<file path="src/rtl/dsp_pkg.sv">
// Shared definitions for the dedicated sum processor.
//
// Contents:
//   state_e  - control FSM states, S_IDLE .. S_OUT
//   wsel_e   - register-file write-data select (adder sum or constant one)
//   REG_I    - register index holding the loop counter i
//   REG_S    - register index holding the running sum
//   REG_ONE  - register index holding the increment constant 1
//
// Build option: DSP_SATURATE_EN (see dedicated_sum_proc.sv) does not change this package.

package dsp_pkg;

   // Control states, one register-file write at most per state.
   typedef enum logic [2:0] {
      S_IDLE  = 3'd0,
      S_CLR_I = 3'd1,
      S_CLR_S = 3'd2,
      S_SET1  = 3'd3,
      S_CMP   = 3'd4,
      S_INC   = 3'd5,
      S_ACC   = 3'd6,
      S_OUT   = 3'd7
   } state_e;

   // Write-data mux select.
   typedef enum logic {
      WSEL_SUM = 1'b0,
      WSEL_ONE = 1'b1
   } wsel_e;

   // Register map. R0 is the hardwired zero register.
   localparam int REG_I   = 1;
   localparam int REG_S   = 2;
   localparam int REG_ONE = 3;

endpackage

</file>
<file path="src/rtl/dsp_regfile.sv">
// Register file for the dedicated sum processor.
//
// NUM_REGS x DATA_W storage with two asynchronous read ports and one
// synchronous write port. R0 always reads as zero and writes to it are
// dropped, so R0+R0 can be used to clear any other register. The storage
// is deliberately not reset: the control sequence initialises every
// register it reads before using it.
//
// Ports:
//   clk     in   1       write clock
//   we      in   1       write enable
//   waddr   in   ADDR_W  write address
//   wdata   in   DATA_W  write data
//   raddr1  in   ADDR_W  read port 1 address
//   rdata1  out  DATA_W  read port 1 data (combinational)
//   raddr2  in   ADDR_W  read port 2 address
//   rdata2  out  DATA_W  read port 2 data (combinational)

module dsp_regfile
   import dsp_pkg::*;
#(
   parameter  int DATA_W   = 8,
   parameter  int NUM_REGS = 8,
   localparam int ADDR_W   = $clog2(NUM_REGS)
) (
   input  logic              clk,
   input  logic              we,
   input  logic [ADDR_W-1:0] waddr,
   input  logic [DATA_W-1:0] wdata,
   input  logic [ADDR_W-1:0] raddr1,
   output logic [DATA_W-1:0] rdata1,
   input  logic [ADDR_W-1:0] raddr2,
   output logic [DATA_W-1:0] rdata2
);

   logic [DATA_W-1:0] regs [NUM_REGS];

   // Single write port; the R0 slot is never written so it cannot
   // shadow the hardwired zero.
   always_ff @(posedge clk) begin
      if (we && (waddr != '0)) begin
         regs[waddr] <= wdata;
      end
   end

   // Both read ports return zero for address 0 regardless of storage.
   assign rdata1 = (raddr1 == '0) ? '0 : regs[raddr1];
   assign rdata2 = (raddr2 == '0) ? '0 : regs[raddr2];

endmodule

</file>
<file path="src/rtl/dedicated_sum_proc.sv">
// Dedicated processor computing result = 1 + 2 + ... + limit.
//
// A start pulse in idle captures limit; the FSM then clears i and sum,
// loads the constant one, and loops compare / increment / accumulate
// through the register file until i reaches the captured limit. The sum
// is then copied to the registered result port together with a one-cycle
// done pulse. ovf reports that the sum carried out of DATA_W bits at some
// point during that run.
//
// Build option:
//   DSP_SATURATE_EN  defined: an accumulate that carries out writes all
//                    ones, so the sum sticks at the maximum value.
//                    undefined: the sum wraps modulo 2**DATA_W.
//                    ovf is set on any carry-out in both builds.
//
// Ports:
//   clk     in   1       clock, all state on the rising edge
//   rst     in   1       synchronous active-low reset
//   start   in   1       run request, accepted only while idle
//   limit   in   DATA_W  N, captured on the accepting edge
//   busy    out  1       high whenever the FSM is not idle
//   done    out  1       one-cycle pulse when result/ovf are updated
//   result  out  DATA_W  last computed sum, held until the next done
//   ovf     out  1       sum exceeded 2**DATA_W-1 during the last run

module dedicated_sum_proc
   import dsp_pkg::*;
#(
   parameter int DATA_W   = 8,
   parameter int NUM_REGS = 8
) (
   input  logic              clk,
   input  logic              rst,
   input  logic              start,
   input  logic [DATA_W-1:0] limit,
   output logic              busy,
   output logic              done,
   output logic [DATA_W-1:0] result,
   output logic              ovf
);

   localparam int ADDR_W = $clog2(NUM_REGS);

   localparam logic [ADDR_W-1:0] A_ZERO = '0;
   localparam logic [ADDR_W-1:0] A_I    = ADDR_W'(REG_I);
   localparam logic [ADDR_W-1:0] A_S    = ADDR_W'(REG_S);
   localparam logic [ADDR_W-1:0] A_ONE  = ADDR_W'(REG_ONE);

   state_e state_q, state_d;

   logic [DATA_W-1:0] lim_q;
   logic              ovf_q;

   logic              rf_we;
   logic [ADDR_W-1:0] rf_waddr;
   logic [ADDR_W-1:0] rf_raddr1;
   logic [ADDR_W-1:0] rf_raddr2;
   logic [DATA_W-1:0] rf_wdata;
   logic [DATA_W-1:0] rdata1;
   logic [DATA_W-1:0] rdata2;
   wsel_e             wsel;

   logic              accept;
   logic              acc_chk;
   logic              out_load;

   logic [DATA_W-1:0] add_sum;
   logic              add_carry;
   logic [DATA_W-1:0] sum_wdata;
   logic              lt;

   dsp_regfile #(
      .DATA_W   (DATA_W),
      .NUM_REGS (NUM_REGS)
   ) u_regfile (
      .clk    (clk),
      .we     (rf_we),
      .waddr  (rf_waddr),
      .wdata  (rf_wdata),
      .raddr1 (rf_raddr1),
      .rdata1 (rdata1),
      .raddr2 (rf_raddr2),
      .rdata2 (rdata2)
   );

   // Shared adder; the extra top bit is the carry-out used for overflow.
   assign {add_carry, add_sum} = {1'b0, rdata1} + {1'b0, rdata2};

   // Once the sum has saturated, adding i>0 always carries again,
   // so the all-ones value sticks for the rest of the run.
`ifdef DSP_SATURATE_EN
   assign sum_wdata = add_carry ? '1 : add_sum;
`else
   assign sum_wdata = add_sum;
`endif

   assign rf_wdata = (wsel == WSEL_ONE) ? DATA_W'(1) : sum_wdata;

   // Unsigned loop test; i never wraps because it stays below lim_q.
   assign lt = (rdata1 < lim_q);

   assign busy = (state_q != S_IDLE);

   // State register; reset aborts any run immediately.
   always_ff @(posedge clk) begin
      if (!rst) begin
         state_q <= S_IDLE;
      end else begin
         state_q <= state_d;
      end
   end

   // Next-state logic: fixed setup sequence, then a three-state loop.
   always_comb begin
      state_d = state_q;
      unique case (state_q)
         S_IDLE:  if (start) state_d = S_CLR_I;
         S_CLR_I: state_d = S_CLR_S;
         S_CLR_S: state_d = S_SET1;
         S_SET1:  state_d = S_CMP;
         S_CMP:   state_d = lt ? S_INC : S_OUT;
         S_INC:   state_d = S_ACC;
         S_ACC:   state_d = S_CMP;
         S_OUT:   state_d = S_IDLE;
         default: state_d = S_IDLE;
      endcase
   end

   // Output decode: register-file addressing, write control and the
   // strobes that drive the result/overflow registers below.
   always_comb begin
      rf_we     = 1'b0;
      rf_waddr  = A_ZERO;
      rf_raddr1 = A_ZERO;
      rf_raddr2 = A_ZERO;
      wsel      = WSEL_SUM;
      accept    = 1'b0;
      acc_chk   = 1'b0;
      out_load  = 1'b0;
      unique case (state_q)
         S_IDLE: begin
            accept = start;
         end
         S_CLR_I: begin
            rf_we    = 1'b1;
            rf_waddr = A_I;
         end
         S_CLR_S: begin
            rf_we    = 1'b1;
            rf_waddr = A_S;
         end
         S_SET1: begin
            rf_we    = 1'b1;
            rf_waddr = A_ONE;
            wsel     = WSEL_ONE;
         end
         S_CMP: begin
            rf_raddr1 = A_I;
         end
         S_INC: begin
            rf_we     = 1'b1;
            rf_waddr  = A_I;
            rf_raddr1 = A_I;
            rf_raddr2 = A_ONE;
         end
         S_ACC: begin
            rf_we     = 1'b1;
            rf_waddr  = A_S;
            rf_raddr1 = A_S;
            rf_raddr2 = A_I;
            acc_chk   = 1'b1;
         end
         S_OUT: begin
            rf_raddr1 = A_S;
            out_load  = 1'b1;
         end
         default: begin
            rf_we = 1'b0;
         end
      endcase
   end

   // Limit capture, sticky overflow tracking and the registered outputs.
   // done defaults low so it can only ever be a single-cycle pulse.
   always_ff @(posedge clk) begin
      if (!rst) begin
         lim_q  <= '0;
         ovf_q  <= 1'b0;
         result <= '0;
         ovf    <= 1'b0;
         done   <= 1'b0;
      end else begin
         done <= 1'b0;
         if (accept) begin
            lim_q <= limit;
            ovf_q <= 1'b0;
         end
         if (acc_chk && add_carry) begin
            ovf_q <= 1'b1;
         end
         if (out_load) begin
            result <= rdata1;
            ovf    <= ovf_q;
            done   <= 1'b1;
         end
      end
   end

endmodule

</file>
<file path="config.mk">
export PLATFORM = asap7
export DESIGN_NAME = dedicated_sum_proc
export DESIGN_NICKNAME = d
export VERILOG_FILES = /design/src/rtl/dsp_pkg.sv /design/src/rtl/dsp_regfile.sv /design/src/rtl/dedicated_sum_proc.sv
export SDC_FILE = /design/constraint.sdc
export NUM_CORES = 1
export LEC_CHECK = 0
export ABC_AREA = 1
export BUFFER_PORTS_ARGS = -buffer_cell BUFx2_ASAP7_75t_R
export CAP_MARGIN = 20
export CELL_PAD_IN_SITES_DETAIL_PLACEMENT = 1
export CELL_PAD_IN_SITES_GLOBAL_PLACEMENT = 2
export CORE_MARGIN = 1
export CORE_UTILIZATION = 35
export CORNER = TC
export DETAILED_ROUTE_END_ITERATION = 10
export GPL_TIMING_DRIVEN = 0
export MAX_ROUTING_LAYER = M5
export PLACE_DENSITY = 0.7
export SKIP_CTS_REPAIR_TIMING = 1
export SYNTH_ARGS = -nofsm -noshare
export SYNTH_HDL_FRONTEND = slang
export SYNTH_HIERARCHICAL = 1
export SYNTH_MINIMUM_KEEP_SIZE = 0
export SYNTH_SLANG_ARGS = --single-unit
</file>
<file path="constraint.sdc">
# times in ps, capacitances in fF
create_clock -name clk -period 983 [get_ports clk]
set_input_delay 49.15 -clock clk [delete_from_list [all_inputs] [get_ports clk]]
set_output_delay 49.15 -clock clk [all_outputs]
set_load 10 [all_outputs]
</file>
======== Word level (Yosys, flattened, before mapping) ========
Memory sizes are Yosys's and may differ from the RTL's.
Index checks and enable logic that the tools add are counted.
storage, ports and cells
  flip-flop bits (word level) ............. 22
  bits in latches ......................... 0
  bits in writable memories ............... 64
  ROM bits ................................ 0
  logic and storage cells ................. 50
  memories ................................ 1
memories
  memory          depth  bits a word  read ports  clocked after memory_dff  wr ports  line               RTL
  u_regfile.regs  8      8            2           0                         1         dsp_regfile.sv:36  logic [DATA_W-1:0] regs [NUM_REGS];
cells by class
  add/sub/neg operators ................... 1
  multiply operators ...................... 0
  divide/modulo/power cells ............... 0
  $lt $le $gt $ge ......................... 1
  eq/ne operators ......................... 8
  shift-type cells ........................ 0
  mux-type cells .......................... 19
  bitwise gates (word level) .............. 0
  reduce and logical (&&, ||, !) cells .... 14
operators with widths
  kind                count
  $mux 8              3
  $pmux 3 s7          1
  $eq 3x3->1 const B  4
  $mux 1              10
  $reduce_or 2->1     5
  $add 8x8->9         1
  $logic_not 3->1     3
  $lt 8x8->1          1
  $pmux 2 s2          2
  $eq 3x2->1 const B  2
  $pmux 2 s3          1
  $reduce_bool 3->1   2
  $reduce_or 5->1     1
  $eq 3x1->1 const B  1
  $mux 3              1
  $logic_and 1x1->1   2
  $mux 2              1
  $ne 2x2->1 const B  1
  $reduce_bool 2->1   1

======== Logic depth before layout (Yosys ltp) ========
Gate-level depths: netlist of the first run.
  depth after elaboration ................. 8
  mapped depth ............................ 21
  depth with buffers taken out ............ 20

======== Hierarchy ========
The synthesis of the first run kept the hierarchy.
modules (own cells, without submodules)
  module              instances  cells each  area each (µm²)  sequential area each (µm²)
  dsp_regfile         1          473         54.646           16.330
  dedicated_sum_proc  1          188         22.730           6.415

======== Worst setup path after synthesis of the first run ========
No wires, ideal clock.
  path type ............................... register to register
  from .................................... register state_q[0]
  to ...................................... memory u_regfile.regs[1][6]
  arrival time ............................ 518.2 ps
  required time ........................... 965.9 ps
  slack ................................... 447.7 ps
  stages on the path, launching flop included .. 22
  buffers on the path ..................... 2
  period minus slack after synthesis ...... 535.3 ps
  cells stage by stage .................... DFFHQNx1 > INVx1 > NAND2x1 > NAND2x1 > NOR2x1 > BUFx2 > BUFx6f > OAI21x1 > NOR2x1 > OAI21x1 > NAND2x1 > NAND2x1 > INVx1 > FAx1 > NOR2x1 > OAI21x1 > OAI21x1 > OR2x2 > AOI21x1 > INVx1 > NOR2x1 > AO21x2
between the ends
  elaborated cells between the ends (all ways) .. 28
RTL lines
  what                                            line                       RTL
  from (decl)                                     dedicated_sum_proc.sv:49   state_e state_q, state_d;
  from (signal assigned)                          dedicated_sum_proc.sv:109  state_q <= state_d;
  $eq 3x3->1                                      dedicated_sum_proc.sv:140  unique case (state_q)
  $pmux 2 s2 *                                    dedicated_sum_proc.sv:140
  named net rf_raddr2[0]                          dedicated_sum_proc.sv:57   logic [ADDR_W-1:0] rf_raddr2;
  $mem_v2 8x8 or $logic_not 3->1 (tied branches)  n/a
  $mux 8 *                                        dsp_regfile.sv:48          assign rdata2 = (raddr2 == '0) ? '0 : regs[raddr2];
  named net rdata2[0]                             dedicated_sum_proc.sv:60   logic [DATA_W-1:0] rdata2;
  $add 8x8->9 *                                   dedicated_sum_proc.sv:87   assign {add_carry, add_sum} = {1'b0, rdata1} + {1'b0, rdata2};
  $mux 8 *                                        dedicated_sum_proc.sv:97   assign rf_wdata = (wsel == WSEL_ONE) ? DATA_W'(1) : sum_wdata;
  named net rf_wdata[6]                           dedicated_sum_proc.sv:58   logic [DATA_W-1:0] rf_wdata;
  to (decl)                                       dsp_regfile.sv:36
The timed path passes the listed nets; every way through them passes the cells marked *.

======== Final worst setup path of the first run ========
Same ends and word-level chain as after synthesis.

==> run_results.csv, run 1 <==
group,metric,value,unit
global_route,grt_max_degree,13,
synthesis,synthSimpleGateAreaFrac,0.3269,
critical_path,critPathRequiredTime,1035,ps
pwr,p_clk_frac,0.158,
routing,drt_iter0_drc,64,
cts,cts_buffers,9,
sta,fmax,1.626,GHz
placement,dpl.hpwl,1473,µm
cts,clock-root-buffer,"BUFx4",
sta,worst_pin_slew,82.54,ps
cts,cts_tree,"done",
cts,clk-insertion-delay-late,65,ps
routing,wl,1843,µm
hold_path,hold_class,"primary input to register",
critical_path,r2r-start,"state_q[0]",
synthesis,synth_fa_ha_area_frac,0.007726,
synthesis,ys_seq_area_frac,0.2940,
routing,viasPerCell,6.493,
critical_path,cp-start-kind,"register",
final_layout,nets,711,
synthesis,synth_compound_area_frac,0.2489,
sta,hold_slack,13.45,ps
routing,wl_per_cell,2.270,µm
synthesis,synth_comb_area_leader,"simple AND/OR/NAND/NOR gates",
routing,via_count,5272,
routing,ant_nets,0,
synthesis,synth_largest_area_cell,"DFFHQNx1",
floorplanning,core,215.7,µm²
synthesis,avgSynthCellArea,0.1171,µm²
floorplanning,die_h,16.87,µm
sta,finalWorstSetupSlack,368.0,ps
pwr,power.share.sequential,0.413,
outcome,status,"complete, no violations",
critical_path,path_class,"register to register",
routing,wl_m4,71,µm
critical_path,crit_start,"state_q[0]",
routing,wl_m3,836,µm
sta,period_minus_slack,615.0,ps
global_route,grt_pass1_vias,4989,
routing,first_pass_iters,4,
placement,io_buffers,21,
synthesis,synthArstFlopShare,0,
cts,clkTransAtPathRegs,26,ps
sta,setup_viol,0,
synthesis,synth-xor-area-share,0.02299,
hold_path,min_path_cells,2,
final_layout,drive_gt1_frac,0.2557,
floorplanning,initial_utilization,0.3587,
global_route,track_usage,0.1056,
floorplanning,io_pins,22,
placement,gp_congestion,0.6001,
global_route,overflow,0,
cts,htree_num_levels,3,
hold_path,hp-start,"limit[7]",
synthesis,yosysWarnings,34,
sta,fin_tns_setup,0,ps
pwr,total_power,0.0004218,W
cts,cts.sinks,78,
global_route,grt_pass1_wl,2798,µm
sta,hold_violations,0,
placement,pre_cts_slack,361.8,ps
synthesis,synth_area,77.38,µm²
pwr,power_density,5007,nW/µm²
synthesis,synthFlopType,"DFFHQNx1",
sta,rsz0062_at_grt,"no",
pwr,p_sw,0.0001628,W
cts,clockBufferDepth,2,
floorplanning,die_w,16.87,µm
synthesis,synth_area_leaders,"DFFHQNx1, NOR2x1, OAI21x1",
routing,wl_m2,893,µm
sta,clock_skew,4.703,ps
synthesis,synthCells,661,
synthesis,synth_top_cell_area_share,0.2940,
final_layout,syn_to_final_growth,8.856,%
sta,relSlewSlack,0.7421,
sta,slew_viol_final,0,
pwr,p_int,0.0002589,W
run,cap_violations,0,
pwr,netSwitchingFraction,0.3859,
routing,drc_errors,0,
synthesis,synth_seq_cells,78,
pwr,p_leak,79.73,nW
floorplanning,dieArea,284.5,µm²
critical_path,endpoint_kind,"register",
final_layout,n_antenna_cell,0,
final_layout,fillers,1394,
critical_path,r2r_cells,21,
sta,fin_crit_sh,0.6257,
synthesis,synth_cell_types,33,
synthesis,netlist_top_cells_count,"NOR2x1, NAND2x1, DFFHQNx1",
pwr,ir_worst_vdd,1.028,mV
synthesis,synth_most_common_cell,"NOR2x1",
floorplanning,num_rows,54,
pwr,p_comb_frac,0.428,
critical_path,worstPathMaxFanout,10,
critical_path,arrival,667,ps
[registers in the layout (all words and copies together) (netlist names)]
signal	flops
ovf	1
ovf_q	1
done	1
u_regfile/regs	56
state_q	3
lim_q	8
result	8
[cell families after synthesis]
logic type / count (synthesis)
flip-flops: 78
buffers and inverters: 111
adder cells (fa/ha/maj): 4
AND/OR/NAND/NOR: 277
AO/OA/AOI/OAI: 179
XOR/XNOR: 11
other: 1
[worst paths after layout]
| path | end | slack (ps) |
|---|---|---|
| setup / recovery | u_regfile/regs[1][6] | 368 |
| hold / removal | lim_q[7] | 13 |
| setup reg to reg | u_regfile/regs[1][6] | 368 |
| hold reg to reg | ovf_q | 71 |
[metrics by stage]
stage,area [µm²],util,std cells
global route,84.23,0.3904,812
floorplan,77.64,-,667
global placement,82.32,0.3816,796
detailed placement,82.32,0.3816,796
CTS,84.23,0.3904,812
finish,84.23,0.3904,812
[routing by layer]
metal  up-vias  track usage  share of wire
M1        2162            -              -
M2        2932       0.2090           0.48
M3         145       0.1493           0.45
M4          33      0.01565          0.039
M5           0      0.02224          0.023
M6           0            -              0
M7           -            -              0
[power groups by stage]
stage / sequential [W] / clock (W) / combinational [W]
after floorplan: 0.000176 / 0 / 0.000154
after global placement: 0.000178 / 0 / 0.000178
after detailed placement: 0.000179 / 0 / 0.000179
after CTS: 0.000174 / 0.0000682 / 0.000180
after global routing: 0.000177 / 0.0000713 / 0.000191
final: 0.000174 / 0.0000668 / 0.000181
[final cells by class]
cell class / instances / area (µm²) / share of cell area
tie: 7 / 0.3062 / 0.003635
multi-input combinational: 471 / 46.93 / 0.5572
clock buffer: 15 / 1.837 / 0.02181
timing repair buffer: 21 / 1.531 / 0.01818
sequential: 78 / 22.74 / 0.2700
buffer: 31 / 3.835 / 0.04553
tap: 108 / 3.149 / 0.03739
clock inverter: 1 / 0.07290 / 0.0008655
inverter: 80 / 3.820 / 0.04535
[critical path, stage by stage, from the launching register on]
cell and delay (ps):
DFFHQNx1 74, INVx1 43, NAND2x1 26, NAND2x1 25, NOR2x1 23, BUFx2 43
BUFx6f 32, OAI21x1 17, NOR2x1 13, OAI21x1 14, NAND2x1 17, NAND2x1 19
INVx1 20, FAx1 33, NOR2x1 28, OAI21x1 24, OAI21x1 20, OR2x2 28
AOI21x1 37, INVx1 28, NOR2x1 15, AO21x2 17
[cell usage in the layout, fill, tap and decap left out, types with 5 or more instances in the layout]
| cell | n |
|---|---|
| AND2x2 | 43 |
| AND3x1 | 18 |
| AO21x1 | 54 |
| AO21x2 | 5 |
| AOI21x1 | 25 |
| BUFx2 | 33 |
| BUFx4 | 9 |
| BUFx4f | 6 |
| BUFx6f | 11 |
| DFFHQNx1 | 78 |
| INVx1 | 69 |
| INVx2 | 7 |
| NAND2x1 | 82 |
| NAND2x2 | 9 |
| NOR2x1 | 112 |
| NOR2x2 | 8 |
| OA211x2 | 17 |
| OAI21x1 | 74 |
| TIELOx1 | 7 |
| XNOR2x2 | 5 |
| XOR2x2 | 5 |
No activity file was read; power rests on OpenSTA's default activity.
==> inputs of run 2 (changes only) <==
==> constraint.sdc (replaced) <==
# times in ps, capacitances in fF
create_clock -name clk -period 615 [get_ports clk]
set_input_delay 30.75 -clock clk [delete_from_list [all_inputs] [get_ports clk]]
set_output_delay 30.75 -clock clk [all_outputs]
set_load 10 [all_outputs]
==> run_results.csv, run 2 (synthesized netlist as in run 1, its figures left out) <==
group,metric,value,unit
critical_path,critPathRequiredTime,667,ps
sta,fin_crit_sh,0.9475,
sta,period_minus_slack,582.7,ps
critical_path,arrival,635,ps
routing,first_pass_iters,3,
global_route,grt_max_degree,13,
critical_path,path_class,"register to register",
critical_path,r2r-start,"state_q[1]",
hold_path,min_to,"ovf_q",
run,cap_violations,0,
global_route,track_usage,0.1056,
placement,dpl.hpwl,1473,µm
global_route,grt_pass1_vias,4989,
cts,clockBufferDepth,2,
floorplanning,io_pins,22,
routing,via_count,5268,
critical_path,cp-start-kind,"register",
critical_path,endpoint_kind,"register",
routing,viasPerCell,6.409,
routing,ant_nets,0,
critical_path,crit_chain,"INVx1 -> NAND2x1 -> NAND2x1 -> NOR2x1 -> BUFx2 -> BUFx6f -> OAI21x1 -> NOR2x1 -> OAI21x1 -> NAND2x1 -> NAND2x1 -> INVx1 -> FAx1 -> NOR2x1 -> OAI21x1 -> OAI21x1 -> OR2x2 -> AOI21x1 -> INVx1 -> NOR2x1 -> AO21x2",
cts,htree_num_levels,3,
sta,slew_viol_final,0,
critical_path,timing.critical_path.buf_inv,5,
cts,clkTransAtPathRegs,26,ps
final_layout,syn_to_final_growth,9.949,%
cts,cts.sinks,78,
global_route,overflow,0,
hold_path,min_path_cells,3,
placement,gp_congestion,0.6001,
global_route,grt_pass1_wl,2798,µm
floorplanning,die_h,16.87,µm
routing,wl,1846,µm
outcome,status,"complete, no violations",
pwr,power_density,7982,nW/µm²
critical_path,crit_family,"simple AND/OR/NAND/NOR gates",
floorplanning,num_rows,54,
floorplanning,core,215.7,µm²
final_layout,layout.cells.non_filler,822,
sta,fin_tns_setup,0,ps
pwr,total_power,0.0006790,W
final_layout,regMostFlops,"u_regfile/regs",
floorplanning,die_w,16.87,µm
final_layout,n_antenna_cell,0,
placement,dp_cells,796,
sta,setup_viol,0,
pwr,ir_worst_vdd,1.646,mV
final_layout,final_common_cell,"NOR2x1",
placement,io_buffers,21,
routing,wl_per_cell,2.246,µm
sta,rsz0062_at_grt,"no",
final_layout,fillers,1405,
critical_path,r2r_cells,21,
sta,clock_skew,4.965,ps
cts,clk-insertion-delay-late,65,ps
routing,wl_m2,892,µm
final_layout,largest_reg_flops,56,
floorplanning,initial_utilization,0.3587,
final_layout,final_cell_mix,"NOR2x1, NAND2x1, DFFHQNx1",
final_layout,nets,721,
critical_path,r2r_end,"u_regfile/regs[1][6]",
final_layout,drive_gt1_frac,0.2703,
sta,fmax,1.716,GHz
pwr,p_leak,80.73,nW
sta,hold_violations,0,
cts,clock-root-buffer,"BUFx4",
cts,cts_buffers,9,
critical_path,worstPathMaxFanout,10,
sta,worst_pin_slew,82.54,ps
hold_path,hold_class,"primary input to register",
critical_path,r2r_slack,32,ps
routing,wl_m4,73,µm
floorplanning,dieArea,284.5,µm²
cts,cts_tree,"done",
critical_path,critical-path-max-stage-delay,78,ps
routing,drt_iter0_drc,64,
sta,relSlewSlack,0.7421,
hold_path,hp-start,"rst",
routing,drc_errors,0,
critical_path,crit_path_top_delay_cell,"DFFHQNx2",
final_layout,reg_top3,"u_regfile/regs: 56 flops, lim_q: 8 flops, result: 8 flops",
routing,wl_m3,836,µm
## run 2: changes by cell type in the layout (fill, tap and decap cells not counted), sizes merged
cell | before | now
BUF | 67 | 77
## run 2: metal layers
| metal | GRT usage | up-vias | share of wire |
|---|---|---|---|
| M1 | - | 2181 | - |
| M2 | 0.2090 | 2891 | 0.48 |
| M3 | 0.1493 | 161 | 0.45 |
| M4 | 0.01565 | 35 | 0.040 |
| M5 | 0.02224 | 0 | 0.023 |
| M6 | - | 0 | 0 |
| M7 | - | - | 0 |
## run 2: cell type report
type	instances	area, µm²	share of cell area
clock inverters	1	0.07290	0.0008569
clock buffers	15	1.837	0.02159
flip-flops and latches	78	22.76	0.2675
multi-input cells	471	46.99	0.5524
tie cells	7	0.3062	0.003599
plain buffers	31	3.835	0.04507
repair buffers	31	2.289	0.02691
inverters	80	3.835	0.04507
well taps	108	3.149	0.03702
## run 2: power breakdown
group / switching [W] / internal, W
logic: 0.000173 / 0.000120
clock network: 0.0000523 / 0.0000547
registers: 0.0000361 / 0.000243
## run 2: how the worst max path moves through the flow
stage / start / endpoint / slack, ps / cells after the start
5_1_grt: state_q[1] / u_regfile/regs[1][6] / 7 / 21
3_3_place_gp: state_q[0] / u_regfile/regs[1][6] / 5 / 21
6_report: state_q[1] / u_regfile/regs[1][6] / 32 / 21
3_5_place_dp: state_q[0] / u_regfile/regs[1][6] / -6 / 21
4_1_cts: state_q[0] / u_regfile/regs[1][6] / -9 / 21
2_1_floorplan: state_q[0] / u_regfile/regs[1][6] / 80 / 21
## run 2: through the flow
stage	util	area, µm²	setup WS (ps)	hold WS (ps)
3_5_place_dp	0.3816	82.32	-6.241	66.78
5_1_grt	0.3944	85.07	7.320	1.546
6_report	0.3944	85.07	32.28	3.865
4_1_cts	0.3904	84.23	-8.915	-8.699
2_1_floorplan	-	77.64	79.66	40.46
3_3_place_gp	0.3816	82.32	5.144	66.60
## run 2: worst reg2reg max path, stage by stage, from the launching register on
cell	delay, ps
DFFHQNx2	78
INVx1	31
NAND2x1	25
NAND2x1	24
NOR2x1	23
BUFx2	44
BUFx6f	33
OAI21x1	18
NOR2x1	13
OAI21x1	14
NAND2x1	17
NAND2x1	19
INVx1	20
FAx1	34
NOR2x1	28
OAI21x1	24
OAI21x1	21
OR2x2	29
AOI21x1	22
INVx1	22
NOR2x1	14
AO21x2	16
==> inputs of run 3 (changes only) <==
--- a/config.mk
+++ b/config.mk
@@ -16,7 +16,7 @@
 export DETAILED_ROUTE_END_ITERATION = 10
 export GPL_TIMING_DRIVEN = 0
 export MAX_ROUTING_LAYER = M5
-export PLACE_DENSITY = 0.7
+export PLACE_DENSITY = 0.72
 export SKIP_CTS_REPAIR_TIMING = 1
 export SYNTH_ARGS = -nofsm -noshare
 export SYNTH_HDL_FRONTEND = slang
==> constraint.sdc (replaced) <==
# times in ps, capacitances in fF
create_clock -name clk -period 489 [get_ports clk]
set_input_delay 24.45 -clock clk [delete_from_list [all_inputs] [get_ports clk]]
set_output_delay 24.45 -clock clk [all_outputs]
set_load 10 [all_outputs]
==> run_results.csv, run 3 (synthesized netlist as in run 1, its figures left out) <==
group,metric,value,unit
routing,wl_m4,74,µm
routing,wl_m2,896,µm
critical_path,r2r_end,"u_regfile/regs[2][6]",
hold_path,hold_class,"primary input to register",
outcome,status,"complete, but fails checks",
final_layout,design_area,89.17,µm²
floorplanning,dieArea,284.5,µm²
routing,drt_iter0_drc,70,
global_route,overflow,0,
sta,finalWorstSetupSlack,-3.805,ps
critical_path,worstSetupEndpoint,"u_regfile/regs[2][6]",
critical_path,crit_start,"state_q[0]",
critical_path,arrival,546,ps
routing,wl_m3,877,µm
sta,relSlewSlack,0.7324,
critical_path,cp-start-kind,"register",
sta,worst_pin_slew,85.63,ps
floorplanning,die_w,16.87,µm
critical_path,r2r_cells,20,
sta,hold_violations,0,
critical_path,endpoint_kind,"register",
critical_path,crit_family,"simple AND/OR/NAND/NOR gates",
critical_path,crit_path_top_delay_cell,"DFFHQNx2",
final_layout,regMostFlops,"u_regfile/regs",
run,cap_violations,0,
cts,clkTransAtPathRegs,26,ps
cts,cts_buffers,9,
outcome,violations,"setup timing",
placement,io_buffers,21,
routing,ant_nets,0,
sta,fin_tns_setup,-8.100,ps
floorplanning,die_h,16.87,µm
floorplanning,core,215.7,µm²
routing,via_count,5491,
pwr,power_density,9687,nW/µm²
pwr,p_leak,89.13,nW
critical_path,r2r_slack,-4,ps
floorplanning,io_pins,22,
routing,wl,1884,µm
routing,viasPerCell,6.392,
placement,gp_congestion,0.5941,
critical_path,critPathRequiredTime,542,ps
placement,place_area,82.61,µm²
final_layout,final_common_cell,"NOR2x1",
routing,drc_errors,0,
sta,period_minus_slack,492.8,ps
critical_path,critical-path-max-stage-delay,78,ps
floorplanning,num_rows,54,
final_layout,syn_to_final_growth,15.24,%
critical_path,crit_cells,20,
placement,pre_cts_slack,-76.60,ps
placement,dpl.hpwl,1456,µm
critical_path,path_class,"register to register",
final_layout,drive_gt1_frac,0.3302,
final_layout,n_antenna_cell,0,
final_layout,nets,758,
global_route,track_usage,0.1072,
floorplanning,initial_utilization,0.3587,
routing,first_pass_iters,4,
final_layout,reg_top3,"u_regfile/regs: 56 flops, lim_q: 8 flops, result: 8 flops",
sta,slew_viol_final,0,
critical_path,crit_chain,"INVx3 -> NAND2x2 -> NAND2x2 -> NOR2x2 -> BUFx6f -> BUFx12f -> OAI21x1 -> NOR2x1 -> OAI21x1 -> NAND2x1 -> NAND2x1 -> INVx2 -> FAx1 -> NOR2x1 -> OAI21x1 -> OAI21x1 -> OR2x2 -> AOI21x1 -> BUFx3 -> AO21x1",
sta,rsz0062_at_grt,"yes",
cts,clk-insertion-delay-late,64,ps
final_layout,final_cell_mix,"NOR2x1, NAND2x1, DFFHQNx1",
pwr,ir_worst_vdd,1.903,mV
sta,hold_slack,5.085,ps
critical_path,worstPathMaxFanout,5,
cts,clockBufferDepth,2,
sta,setup_viol,3,
critical_path,crit_top_cell,"OAI21x1",
critical_path,timing.critical_path.buf_inv,5,
global_route,grt_max_degree,13,
cts,htree_num_levels,3,
sta,fmax,2.029,GHz
cts,clock-root-buffer,"BUFx4",
sta,fin_crit_sh,1.008,
pwr,total_power,0.0008638,W
final_layout,largest_reg_flops,56,
routing,wl_per_cell,2.193,µm
cts,cts_tree,"done",
sta,clock_skew,4.302,ps
cts,cts.sinks,78,
global_route,grt_pass1_wl,2860,µm
global_route,grt_pass1_vias,5159,
routing,topRoutingLayerUsed,"M5",
critical_path,r2r-start,"state_q[0]",
==> run 3: changes by cell type in the layout (fill, tap and decap cells not counted), moves of 3 or more <==
cell,change
BUFx2,+3
BUFx3,+32
BUFx6f,+4
INVx1,-6
INVx2,+5
NAND2x1,-5
NAND2x2,+5
NOR2x1,-4
NOR2x2,+4
==> run 3: stage by stage <==
| step | instances | util |
|---|---|---|
| after detailed placement | 796 | 0.3829 |
| final | 859 | 0.4134 |
| after floorplan | 667 | - |
| after CTS | 812 | 0.3905 |
| after global routing | 859 | 0.4134 |
| after global placement | 796 | 0.3829 |
==> run 3: area by class of cell <==
cell class | count | area, µm²
inverters | 80 | 3.937
plain buffers | 31 | 4.068
multi-input cells | 471 | 47.63
repair buffers | 68 | 5.657
clock inverters | 2 | 0.1750
well taps | 108 | 3.149
tie cells | 7 | 0.3062
clock buffers | 14 | 1.458
flip-flops and latches | 78 | 22.79
fillers | 1394 | 126.6
==> run 3: routing by layer <==
metal | up-vias | GRT usage
M1 | 2256 | -
M2 | 3057 | 0.2121
M3 | 146 | 0.1544
M4 | 32 | 0.01344
M5 | 0 | 0.02109
M6 | 0 | -
M7 | - | -
==> run 3: power breakdown <==
part / switching (W) / internal, W / leakage [nW]
logic: 0.000226 / 0.000166 / 69.5
clock network: 0.0000675 / 0.0000534 / 1.93
registers: 0.0000453 / 0.000305 / 17.7
total: 0.000339 / 0.000525 / 89.1
==> run 3: how the worst min path moves through the flow <==
stage / startpoint / end / cells past startpoint / slack (ps)
2_1_floorplan: rst / ovf_q / 2 / 34
3_5_place_dp: limit[0] / lim_q[0] / 2 / 60
4_1_cts: limit[7] / lim_q[7] / 2 / -15
5_1_grt: limit[1] / lim_q[1] / 3 / 0.02
6_report: limit[1] / lim_q[1] / 3 / 5
3_3_place_gp: limit[4] / lim_q[4] / 2 / 60
==> run 3: tightest hold or removal path: cells and delay by family <==
kind,cells,cell delay [ps]
buffers and inverters,2,32
AOI/OAI and AO/OA,1,29
